===== src/rtl/alu8_pkg.sv =====
// ----------------------------------------------------------------------------
// alu8_pkg
//   Shared definitions for the alu8 execution unit.
//   - WIDTH       : operand/result width (only 8 is supported)
//   - DIV0_RESULT : value produced by unsigned divide when B is zero
//   - op_e        : ALU_Sel opcode encoding
//   Build option: ALU_MULDIV_EN (see alu8_core) enables opcodes 0x2/0x3.
// ----------------------------------------------------------------------------
package alu8_pkg;

    localparam int WIDTH = 8;

    localparam logic [WIDTH-1:0] DIV0_RESULT = 8'hFF;

    typedef enum logic [3:0] {
        OP_ADD  = 4'h0,
        OP_SUB  = 4'h1,
        OP_MUL  = 4'h2,
        OP_DIV  = 4'h3,
        OP_SHL  = 4'h4,
        OP_SHR  = 4'h5,
        OP_ROL  = 4'h6,
        OP_ROR  = 4'h7,
        OP_AND  = 4'h8,
        OP_OR   = 4'h9,
        OP_XOR  = 4'hA,
        OP_NOR  = 4'hB,
        OP_NAND = 4'hC,
        OP_XNOR = 4'hD,
        OP_GT   = 4'hE,
        OP_EQ   = 4'hF
    } op_e;

endpackage


===== src/rtl/alu8_core.sv =====
// ----------------------------------------------------------------------------
// alu8_core
//   Purely combinational operation mux for alu8.
//   Ports:
//     A, B     : byte operands
//     ALU_Sel  : opcode (alu8_pkg::op_e encoding)
//     result   : 8-bit result, truncated
//     carry    : bit 8 of the unsigned sum A+B, for every opcode
//   Build option:
//     ALU_MULDIV_EN defined   -> multiply (low byte) and unsigned divide
//                                (B==0 gives DIV0_RESULT)
//     ALU_MULDIV_EN undefined -> no multiplier/divider; opcodes 0x2/0x3
//                                return 0x00
// ----------------------------------------------------------------------------
module alu8_core
    import alu8_pkg::*;
(
    input  logic [WIDTH-1:0] A,
    input  logic [WIDTH-1:0] B,
    input  logic [3:0]       ALU_Sel,
    output logic [WIDTH-1:0] result,
    output logic             carry
);

    logic [WIDTH:0] sum_ext;
    op_e            op;

    // Carry is defined from the addition regardless of opcode, so the
    // adder output is shared between the flag and OP_ADD.
    assign sum_ext = {1'b0, A} + {1'b0, B};
    assign carry   = sum_ext[WIDTH];
    assign op      = op_e'(ALU_Sel);

    always_comb begin
        result = '0;
        case (op)
            OP_ADD:  result = sum_ext[WIDTH-1:0];
            OP_SUB:  result = A - B;
`ifdef ALU_MULDIV_EN
            // 8-bit context keeps only the low byte of the product.
            OP_MUL:  result = A * B;
            OP_DIV:  result = (B == '0) ? DIV0_RESULT : (A / B);
`else
            OP_MUL:  result = '0;
            OP_DIV:  result = '0;
`endif
            OP_SHL:  result = {A[WIDTH-2:0], 1'b0};
            OP_SHR:  result = {1'b0, A[WIDTH-1:1]};
            OP_ROL:  result = {A[WIDTH-2:0], A[WIDTH-1]};
            OP_ROR:  result = {A[0], A[WIDTH-1:1]};
            OP_AND:  result = A & B;
            OP_OR:   result = A | B;
            OP_XOR:  result = A ^ B;
            OP_NOR:  result = ~(A | B);
            OP_NAND: result = ~(A & B);
            OP_XNOR: result = ~(A ^ B);
            OP_GT:   result = (A > B)  ? 8'h01 : 8'h00;
            OP_EQ:   result = (A == B) ? 8'h01 : 8'h00;
            default: result = '0;
        endcase
    end

endmodule


===== src/rtl/alu8.sv =====
// ----------------------------------------------------------------------------
// alu8
//   8-bit ALU with a one-cycle registered output stage.
//   Ports:
//     clk, rst   : rising-edge clock, asynchronous active-high reset
//     in_valid   : A/B/ALU_Sel are meaningful this cycle
//     A, B       : operands
//     ALU_Sel    : opcode (alu8_pkg::op_e)
//     ALU_Out    : registered result
//     CarryOut   : registered carry (bit 8 of A+B)
//     out_valid  : ALU_Out/CarryOut were loaded on the last edge
//   Build option: ALU_MULDIV_EN (forwarded to alu8_core).
//
//   Handshake: valid-only, no ready. Every cycle with in_valid=1 is accepted
//   unconditionally; exactly one edge later the result is on ALU_Out/CarryOut
//   with out_valid=1 for that one cycle. With in_valid=0 the output
//   registers hold and out_valid is 0, so inputs may be X while idle.
// ----------------------------------------------------------------------------
module alu8 #(
    parameter int WIDTH = alu8_pkg::WIDTH
) (
    input  logic             clk,
    input  logic             rst,
    input  logic             in_valid,
    input  logic [WIDTH-1:0] A,
    input  logic [WIDTH-1:0] B,
    input  logic [3:0]       ALU_Sel,
    output logic [WIDTH-1:0] ALU_Out,
    output logic             CarryOut,
    output logic             out_valid
);

    logic [WIDTH-1:0] core_result;
    logic             core_carry;

    alu8_core u_core (
        .A       (A),
        .B       (B),
        .ALU_Sel (ALU_Sel),
        .result  (core_result),
        .carry   (core_carry)
    );

    always_ff @(posedge clk or posedge rst) begin
        if (rst) begin
            ALU_Out   <= '0;
            CarryOut  <= 1'b0;
            out_valid <= 1'b0;
        end else begin
            out_valid <= in_valid;
            if (in_valid) begin
                ALU_Out  <= core_result;
                CarryOut <= core_carry;
            end
        end
    end

endmodule


===== config.mk =====
export PLATFORM = asap7
export DESIGN_NAME = alu8
export DESIGN_NICKNAME = d
export VERILOG_FILES = /design/src/rtl/alu8_pkg.sv /design/src/rtl/alu8_core.sv /design/src/rtl/alu8.sv
export SDC_FILE = /design/constraint.sdc
export NUM_CORES = 1
export LEC_CHECK = 0
export BUFFER_PORTS_ARGS = -buffer_cell BUFx2_ASAP7_75t_R
export CAP_MARGIN = 10
export CORE_MARGIN = 1
export CORE_UTILIZATION = 53
export CORNER = TC
export DETAILED_ROUTE_END_ITERATION = 12
export PLACE_DENSITY = 0.77
export SYNTH_ARGS = -nofsm -noshare
export SYNTH_HDL_FRONTEND = slang
export SYNTH_SLANG_ARGS = --single-unit

===== constraint.sdc =====
# times in ps, capacitances in fF
create_clock -name clk -period 330 [get_ports clk]
set_input_delay 33 -clock clk [delete_from_list [all_inputs] [get_ports clk]]
set_output_delay 33 -clock clk [all_outputs]
set_load 3 [all_outputs]

==> impl_metrics.env, run 1 <==
export IMPL_status="finished, final reports clean"
export IMPL_ctsHoldBuffers=0
export IMPL_power_frac_clock=0.173
export IMPL_r2r_end="ALU_Out[7]"
export IMPL_setup_worst_path_end_class="register"
export IMPL_drc=0
export IMPL_p_switching_w=0.00007285
export IMPL_syn_area_per_cell_um2=0.1134
export IMPL_ys_types=42
export IMPL_cts_htree_levels=1
export IMPL_reg2reg_from="ALU_Out[7]"
export IMPL_cts_tree="done"
export IMPL_fin_crit_sh=0.8731
export IMPL_power_density_mw_per_mm2=5406
export IMPL_combinationalPowerShare=0.609
export IMPL_required_ps=352
export IMPL_cap_violations=0
export IMPL_ys_flop_type="DFFASRHQNx1"
export IMPL_die_area_um2=90.25
export IMPL_start_util=0.5488
export IMPL_grt_max_degree=14
export IMPL_diodes=0
export IMPL_core_um2=54.33
export IMPL_cts_root_buf="BUFx2"
export IMPL_netlist_area_um2=29.82
export IMPL_hp_class="in2async"
export IMPL_rsz0062_at_grt="false"
export IMPL_drt_iter0_drc=81
export IMPL_layout_drive_gt1_share=0.4329
export IMPL_globalRouteOverflowTotal=0
export IMPL_drt_vias_per_instance=7.432
export IMPL_postCtsSetupRepairBufs=0
export IMPL_path_class="in2reg"
export IMPL_clk_latency_ps=39
export IMPL_final_cell_mix="BUFx2 (35), INVx1 (31), NAND2x1 (22)"
export IMPL_r2r_slack_ps=155
export IMPL_final_common_cell="BUFx2"
export IMPL_slew_viol_final=0
export IMPL_cp_cell_sequence="BUFx2 > AND2x2 > FAx1 > INVx1 > MAJx2 > OA221x2 > OR3x1 > XOR2x2 > AO32x1 > OA22x2"
export IMPL_crit_path_start_kind="input pin"
export IMPL_reg2reg_depth=4
export IMPL_slowest_delay_ps=36
export IMPL_ys_ff_latch=10
export IMPL_p_sw_frac=0.4011
export IMPL_wl_um=669
export IMPL_final_cell_count_no_fill=352
export IMPL_finalHoldViolations=0
export IMPL_grt_usage=0.09075
export IMPL_firstDrtPassIters=4
export IMPL_cts_buffer_depth=2
export IMPL_ir_drop_mv=0.9884
export IMPL_min_period_ps=288.1
export IMPL_power_static_leakage_nw=23.94
export IMPL_final_setup_viol_count=0
export IMPL_grt_first_pass_wirelength_mm=1.056
export IMPL_placed_cell_area_um2=33.20
export IMPL_die_w_um=9.500
export IMPL_cp_max_fo=5
export IMPL_grt_pass1_vias=2273
export IMPL_yosysSeqAreaShare=0.1271
export IMPL_async_reset_ff_frac=1.000
export IMPL_relSlewSlack=0.7368
export IMPL_drtAntennaViolNets=0
export IMPL_place_congestion=0.5193
export IMPL_cts_buffers=3
export IMPL_tightest_slew_ps=84.22
export IMPL_postLayoutCellArea_um2=33.59
export IMPL_cts_resized=0
export IMPL_dp_cells=348
export IMPL_synth_warnings=1
export IMPL_vias=2616
export IMPL_finClkSkew_ps=0
export IMPL_p_int_w=0.0001087
export IMPL_die_y_um=9.500
export IMPL_numClockSinks=10
export IMPL_port_buffers=32
export IMPL_final_setup_tns_ps=0
export IMPL_finalNetCount=324
export IMPL_crit_arrival_ps=310
export IMPL_synth_cells=263
export IMPL_crit_slowest_cell="XOR2x2"
export IMPL_clk_pin_slew_ps=19
export IMPL_fin_util=0.6184
export IMPL_dp_hpwl_um=535.5
export IMPL_wl_per_cell_um=1.901
export IMPL_area_growth_pct=12.67
export IMPL_ios=33
export IMPL_fmax_ghz=3.471
export IMPL_rows=27
export IMPL_seq_power_share=0.217
[layer usage]
| metal | up-vias | global-route usage | wire length, um |
|---|---|---|---|
| M2 | 1412 | 0.2195 | 236 |
| M5 | 0 | 0.02207 | 17 |
| M6 | 0 | 0 | 0 |
| M4 | 17 | 0.01516 | 83 |
| M1 | 995 | - | - |
| M3 | 192 | 0.1806 | 331 |
| M7 | - | 0 | 0 |
[synthesized netlist by cell type (3+ instances only)]
library cell	number	area, um^2
AND2x2	16	1.400
AND3x1	12	1.050
AO21x1	19	1.662
AO221x1	7	1.021
AO222x2	3	0.5249
AO22x1	4	0.5249
AO32x1	7	0.8165
AOI211x1	3	0.5249
AOI21x1	8	0.9331
AOI22x1	4	0.5832
BUFx2	13	0.9477
BUFx3	4	0.3499
BUFx6f	4	0.5832
DFFASRHQNx1	10	3.791
INVx1	31	1.356
INVx2	4	0.2333
MAJx2	12	1.575
NAND2x1	22	1.925
NOR2x1	7	0.6124
OA211x2	9	1.050
OA21x2	10	1.021
OA22x2	3	0.4374
OAI21x1	6	0.6998
OR2x2	3	0.2624
OR3x1	3	0.2624
OR4x1	5	0.5103
XNOR2x2	6	0.9623
XOR2x2	9	1.443
[power groups by stage]
stage	Sequential [W]	Combinational, W	Clock (W)
floorplan	0.0000399	0.0000932	0
global placement	0.0000402	0.000109	0
detailed placement	0.0000403	0.000110	0
CTS	0.0000396	0.000110	0.0000317
global route	0.0000397	0.000115	0.0000331
finish	0.0000395	0.000111	0.0000315
[sequential cells by signal (all words and copies together), names as in the netlist]
signal,flops
ALU_Out,8
CarryOut,1
out_valid,1
[worst max-delay path by stage]
stage / slack [ps] / to / start / cells past startpoint
5_1_grt: 38 / ALU_Out[6] / A[0] / 10
6_report: 42 / ALU_Out[6] / A[0] / 10
4_1_cts: 43 / ALU_Out[6] / A[0] / 10
3_5_place_dp: 2 / ALU_Out[6] / A[0] / 10
2_1_floorplan: 2 / ALU_Out[6] / A[0] / 10
3_3_place_gp: 4 / ALU_Out[6] / A[0] / 10
[critical path, delay by kind of cell]
| kind | cells | cell delay [ps] |
|---|---|---|
| AOI/OAI and AO/OA | 3 | 80 |
| buffers and inverters | 2 | 38 |
| adders and majority gates | 2 | 60 |
| and+or+nand+nor | 2 | 62 |
| xor gates and xnor gates | 1 | 36 |
[cells by family after synthesis]
family,share of synthesized area
adders and majority gates,0.06650
other,0.001467
xor gates and xnor gates,0.09242
AOI/OAI and AO/OA,0.3677
buffers and inverters,0.1188
and+or+nand+nor,0.2259
DFF,0.1271
[area by class of cell]
| class | count | area [um^2] |
|---|---|---|
| Clock buffer | 4 | 0.3937 |
| Fill cell | 342 | 20.73 |
| Inverter | 36 | 1.662 |
| Multi-Input combinational cell | 195 | 22.44 |
| Sequential cell | 10 | 3.791 |
| Tap cell | 54 | 1.575 |
| Tie cell | 10 | 0.4374 |
| Timing Repair Buffer | 43 | 3.295 |
[metrics by stage]
step / power (W) / hold slack (ps) / setup WS, ps
5_1_grt: 0.0001879 / 7.487 / 38.00
6_report: 0.0001816 / 8.535 / 41.87
2_1_floorplan: 0.0001331 / 22.62 / 2.019
4_1_cts: 0.0001816 / 8.312 / 43.00
3_3_place_gp: 0.0001496 / 52.77 / 4.202
3_5_place_dp: 0.0001505 / 52.73 / 1.941
No activity file was read; power rests on OpenSTA's default activity.
==> inputs of run 2 (changes only) <==
--- a/config.mk
+++ b/config.mk
@@ -5,7 +5,7 @@
 export SDC_FILE = /design/constraint.sdc
 export NUM_CORES = 1
 export LEC_CHECK = 0
-export BUFFER_PORTS_ARGS = -buffer_cell BUFx2_ASAP7_75t_R
+export BUFFER_PORTS_ARGS = -buffer_cell BUFx4_ASAP7_75t_R
 export CAP_MARGIN = 10
 export CORE_MARGIN = 1
 export CORE_UTILIZATION = 53
==> impl_metrics.env, run 2 (same netlist as run 1, synthesis figures left out) <==
export IMPL_port_buffers=32
export IMPL_power_density_mw_per_mm2=5202
export IMPL_power_static_leakage_nw=24.97
export IMPL_cts_htree_levels=1
export IMPL_drt_vias_per_instance=7.523
export IMPL_vias=2618
export IMPL_cp_max_fo=5
export IMPL_top_layer="M5"
export IMPL_setup_worst_path_end_class="register"
export IMPL_ios=33
export IMPL_crit_path_start_kind="input pin"
export IMPL_fmax_ghz=3.445
export IMPL_place_congestion=0.5190
export IMPL_relSlewSlack=0.7307
export IMPL_die_area_um2=90.25
export IMPL_die_y_um=9.500
export IMPL_final_common_cell="BUFx4"
export IMPL_cts_resized=0
export IMPL_diodes=0
export IMPL_status="finished, final reports clean"
export IMPL_clk_pin_slew_ps=20
export IMPL_drt_m2_wl_um=243
export IMPL_tightest_slew_ps=86.19
export IMPL_drt_iter0_drc=79
export IMPL_grt_first_pass_wirelength_mm=1.114
export IMPL_finalNetCount=321
export IMPL_final_setup_tns_ps=0
export IMPL_final_setup_viol_count=0
export IMPL_path_class="in2reg"
export IMPL_postLayoutCellArea_um2=34.09
export IMPL_top_register="ALU_Out"
export IMPL_postCtsSetupRepairBufs=0
export IMPL_start_util=0.5488
export IMPL_slew_viol_final=0
export IMPL_drtAntennaViolNets=0
export IMPL_routed_wl_m3_um=353
export IMPL_layout_drive_gt1_share=0.4252
export IMPL_core_um2=54.33
export IMPL_cts_tree="done"
export IMPL_wl_um=696
export IMPL_dp_cells=345
export IMPL_wl_m4_um=81
export IMPL_top_regs="ALU_Out: 8 flops, CarryOut: 1 flops, out_valid: 1 flops"
export IMPL_area_growth_pct=14.33
export IMPL_final_cell_mix="BUFx4 (32), INVx1 (31), NAND2x1 (22)"
export IMPL_die_w_um=9.500
export IMPL_finalHoldViolations=0
export IMPL_min_period_ps=290.3
export IMPL_globalRouteOverflowTotal=0
export IMPL_required_ps=352
export IMPL_numClockSinks=10
export IMPL_cts_buffers=3
export IMPL_fin_crit_sh=0.8797
export IMPL_rsz0062_at_grt="false"
export IMPL_cts_root_buf="BUFx2"
export IMPL_placed_cell_area_um2=33.87
export IMPL_ctsHoldBuffers=0
export IMPL_ir_drop_mv=0.9339
export IMPL_cap_violations=0
export IMPL_cts_buffer_depth=2
export IMPL_clk_latency_ps=40
export IMPL_grt_usage=0.09716
export IMPL_finClkSkew_ps=0
export IMPL_crit_arrival_ps=312
export IMPL_largest_reg_flops=8
export IMPL_rows=27
export IMPL_wl_per_cell_um=2.000
export IMPL_grt_max_degree=17
export IMPL_hp_class="in2reg"
export IMPL_firstDrtPassIters=2
export IMPL_final_cell_count_no_fill=348
export IMPL_dp_hpwl_um=540.7
export IMPL_grt_pass1_vias=2401
export IMPL_drc=0
-- run 2: layer usage --
layer,track usage,vias to the layer above
M1,-,987
M2,0.2204,1441
M3,0.2072,173
M4,0.01562,17
M5,0.02255,0
M6,0,0
M7,0,-
-- run 2: layout make-up --
cell class	instances	area, um^2
clock buffer	3	0.2187
fill	320	20.24
inverter	36	1.662
multi-input combinational	195	22.44
sequential	10	3.791
tap	54	1.575
tie	10	0.4374
timing repair buffer	40	3.966
-- run 2: metrics by stage --
step                      hold WS (ps)  total power (W)  utilization  worst slack [ps]
after floorplan                  22.62        0.0001331            -             2.019
final                            9.822        0.0001773       0.6275             39.70
after global routing             10.10        0.0001829       0.6275             32.56
after detailed placement         55.51        0.0001559       0.6235           0.05471
after global placement           55.49        0.0001548       0.6235            0.8519
after CTS                        10.67        0.0001767       0.6275             39.68
-- run 2: power breakdown --
part / total [W] / switching (W) / internal, W / leakage (nW)
clock network: 0.0000216 / 0.0000122 / 0.00000937 / 0.205
registers: 0.0000396 / 0.00000325 / 0.0000363 / 1.81
logic: 0.000116 / 0.0000578 / 0.0000584 / 23.0
total: 0.000177 / 0.0000733 / 0.000104 / 25.0
-- run 2: worst paths after layout --
path                            startpoint    endpoint  slack (ps)  cells after the start
worst max register to register  ALU_Out[7]  ALU_Out[7]         153                      4
worst min-delay path              in_valid   out_valid          10                      1
max in group asynchronous              rst  ALU_Out[2]         293                      2
worst min register to register  ALU_Out[4]  ALU_Out[4]          57                      1
min in group asynchronous              rst   out_valid          16                      2
worst max-delay path                  A[0]  ALU_Out[6]          40                     10
-- run 2: critical path, stage by stage --
cell and delay (ps):
BUFx4 26, AND2x2 25, FAx1 27, INVx1 16, MAJx2 33, OA221x2 33, OR3x1 35, XOR2x2 36
AO32x1 24, OA22x2 23
==> inputs of run 3 (changes only) <==
--- a/config.mk
+++ b/config.mk
@@ -5,6 +5,7 @@
 export SDC_FILE = /design/constraint.sdc
 export NUM_CORES = 1
 export LEC_CHECK = 0
+export ABC_AREA = 1
 export BUFFER_PORTS_ARGS = -buffer_cell BUFx4_ASAP7_75t_R
 export CAP_MARGIN = 10
 export CORE_MARGIN = 1
==> impl_metrics.env, run 3 <==
export IMPL_ys_types=35
export IMPL_vias=2515
export IMPL_ios=33
export IMPL_port_buffers=32
export IMPL_drt_iter0_drc=26
export IMPL_rows=27
export IMPL_slew_viol_final=0
export IMPL_dp_cells=377
export IMPL_top_regs="ALU_Out: 8 flops, CarryOut: 1 flops, out_valid: 1 flops"
export IMPL_numClockSinks=10
export IMPL_layout_drive_gt1_share=0.2761
export IMPL_drc=0
export IMPL_synth_warnings=1
export IMPL_p_int_w=0.00009436
export IMPL_ctsHoldBuffers=0
export IMPL_cts_root_buf="BUFx2"
export IMPL_multi_input_area_um2=24.13
export IMPL_die_y_um=9.618
export IMPL_rsz0062_at_grt="false"
export IMPL_drt_vias_per_instance=6.618
export IMPL_finClkSkew_ps=0
export IMPL_ys_ff_latch=10
export IMPL_min_period_ps=243.0
export IMPL_finalNetCount=353
export IMPL_cap_violations=0
export IMPL_hp_class="in2async"
export IMPL_power_density_mw_per_mm2=4966
export IMPL_power_static_leakage_nw=25.52
export IMPL_die_area_um2=92.51
export IMPL_crit_arrival_ps=264
export IMPL_ys_flop_type="DFFASRHQNx1"
export IMPL_yosysSeqAreaShare=0.1232
export IMPL_power_frac_clock=0.119
export IMPL_fin_crit_sh=0.7362
export IMPL_clk_latency_ps=38
export IMPL_synth_top_area_share=0.1232
export IMPL_synth_top_area_cell="DFFASRHQNx1"
export IMPL_diodes=0
export IMPL_netlist_area_um2=30.76
export IMPL_status="finished, final reports clean"
export IMPL_final_cell_count_no_fill=380
export IMPL_place_congestion=0.5218
export IMPL_final_common_cell="INVx1"
export IMPL_drtAntennaViolNets=0
export IMPL_async_reset_ff_frac=1.000
export IMPL_setup_worst_path_end_class="register"
export IMPL_reg2reg_from="ALU_Out[4]"
export IMPL_final_cell_mix="INVx1 (44), NOR2x1 (39), NAND2x1 (38)"
export IMPL_cts_buffers=3
export IMPL_core_um2=55.11
export IMPL_synth_area_leaders="DFFASRHQNx1 (12%), NOR2x1 (11%), NAND2x1 (11%), AOI21x1 (9.9%), INVx1 (6.3%)"
export IMPL_dp_hpwl_um=571.5
export IMPL_grt_usage=0.09368
export IMPL_grt_pass1_vias=2311
export IMPL_ir_drop_mv=1.141
export IMPL_use_m4=0.01369
export IMPL_syn_area_per_cell_um2=0.1083
export IMPL_cts_htree_levels=1
export IMPL_grt_max_degree=15
export IMPL_relSlewSlack=0.7347
export IMPL_start_util=0.5582
export IMPL_yosysMostFrequentCell="INVx1"
export IMPL_seq_power_share=0.211
export IMPL_top_register="ALU_Out"
export IMPL_required_ps=351
export IMPL_p_switching_w=0.00008373
export IMPL_area_growth_pct=16.59
export IMPL_crit_path_start_kind="input pin"
export IMPL_seq_area_um2=3.791
export IMPL_clk_pin_slew_ps=20
export IMPL_postCtsSetupRepairBufs=0
export IMPL_gr_usage_m3=0.1948
export IMPL_gr_usage_m2=0.2142
export IMPL_fillers=339
export IMPL_wl_per_cell_um=1.755
export IMPL_combinationalPowerShare=0.670
export IMPL_die_w_um=9.618
export IMPL_cts_resized=0
export IMPL_startpoint="A[0]"
export IMPL_tightest_slew_ps=84.89
export IMPL_globalRouteOverflowTotal=0
export IMPL_fmax_ghz=4.116
export IMPL_cts_buffer_depth=2
export IMPL_wl_um=667
export IMPL_largest_reg_flops=8
export IMPL_p_sw_frac=0.4701
export IMPL_grt_busiest_layer="M2"
export IMPL_r2r_slack_ps=212
export IMPL_final_setup_viol_count=0
export IMPL_final_setup_tns_ps=0
export IMPL_firstDrtPassIters=4
export IMPL_synth_commonest_cells="INVx1 (44), NOR2x1 (39), NAND2x1 (38), AOI21x1 (26), OAI21x1 (16)"
export IMPL_cts_tree="done"
export IMPL_cp_max_fo=5
export IMPL_finalHoldViolations=0
export IMPL_synth_cells=284
export IMPL_grt_first_pass_wirelength_mm=1.085
export IMPL_path_class="in2reg"
export IMPL_reg2reg_depth=3
## run 3: worst paths after layout
kind / end
worst max-delay path: ALU_Out[4]
worst min-delay path: ALU_Out[2]
worst max register to register: ALU_Out[4]
worst min register to register: ALU_Out[2]
max in group asynchronous: CarryOut
min in group clk: out_valid
## run 3: stage by stage
stage                     utilization  setup WS (ps)  hold WS, ps  total power, W  instance area [um^2]
after floorplan                     -          87.87        22.62       0.0001289                 31.16
after global placement         0.6468          50.62        59.16       0.0001568                 35.65
after detailed placement       0.6468          43.65        59.11       0.0001576                 35.65
after CTS                      0.6508          88.71        16.77       0.0001778                 35.87
after global routing           0.6508          77.98        16.62       0.0001840                 35.87
final                          0.6508          87.05        16.11       0.0001781                 35.87
## run 3: per-layer routing
layer | wire [um] | up-vias | share of wire
M3 | 331 | 125 | 0.50
M1 | - | 1003 | -
M7 | 0 | - | 0
M4 | 57 | 28 | 0.085
M6 | 0 | 0 | 0
M2 | 249 | 1359 | 0.37
M5 | 28 | 0 | 0.042
## run 3: kinds of logic (layout without fill, tap and decap cells)
kind of cell    Yosys count  count (layout)  share of synthesized area
fa+ha+maj                 5               5                    0.02607
simple gates            115             115                     0.3578
flops                    10              10                     0.1232
xor+xnor                 13              13                    0.06777
other cells               1              10                   0.001422
compound gates           86              86                     0.3327
buf+inv                  54              87                    0.09100
## run 3: worst max-delay path, cell delays in order
cell and delay [ps]:
BUFx4 26, NAND2x1 29, INVx2 22, FAx1 26
INVx1 18, NAND2x1 21, OAI21x1 17, XOR2x2 31
NOR2x1 12, NOR2x1 15, AOI21x1 13
## run 3: final cells by class
type	instances	area share
Inverter	51	0.06585
Timing Repair Buffer	33	0.09350
Multi-Input combinational cell	219	0.6728
Clock buffer	3	0.006098
Tap cell	54	0.04390
Tie cell	10	0.01220
Sequential cell	10	0.1057
## run 3: power by group through the flow
stage	sequential [W]	combinational [W]	clock (W)
floorplan	0.0000382	0.0000907	0
global placement	0.0000384	0.000118	0
detailed placement	0.0000384	0.000119	0
CTS	0.0000376	0.000119	0.0000208
global route	0.0000378	0.000125	0.0000214
finish	0.0000376	0.000119	0.0000212
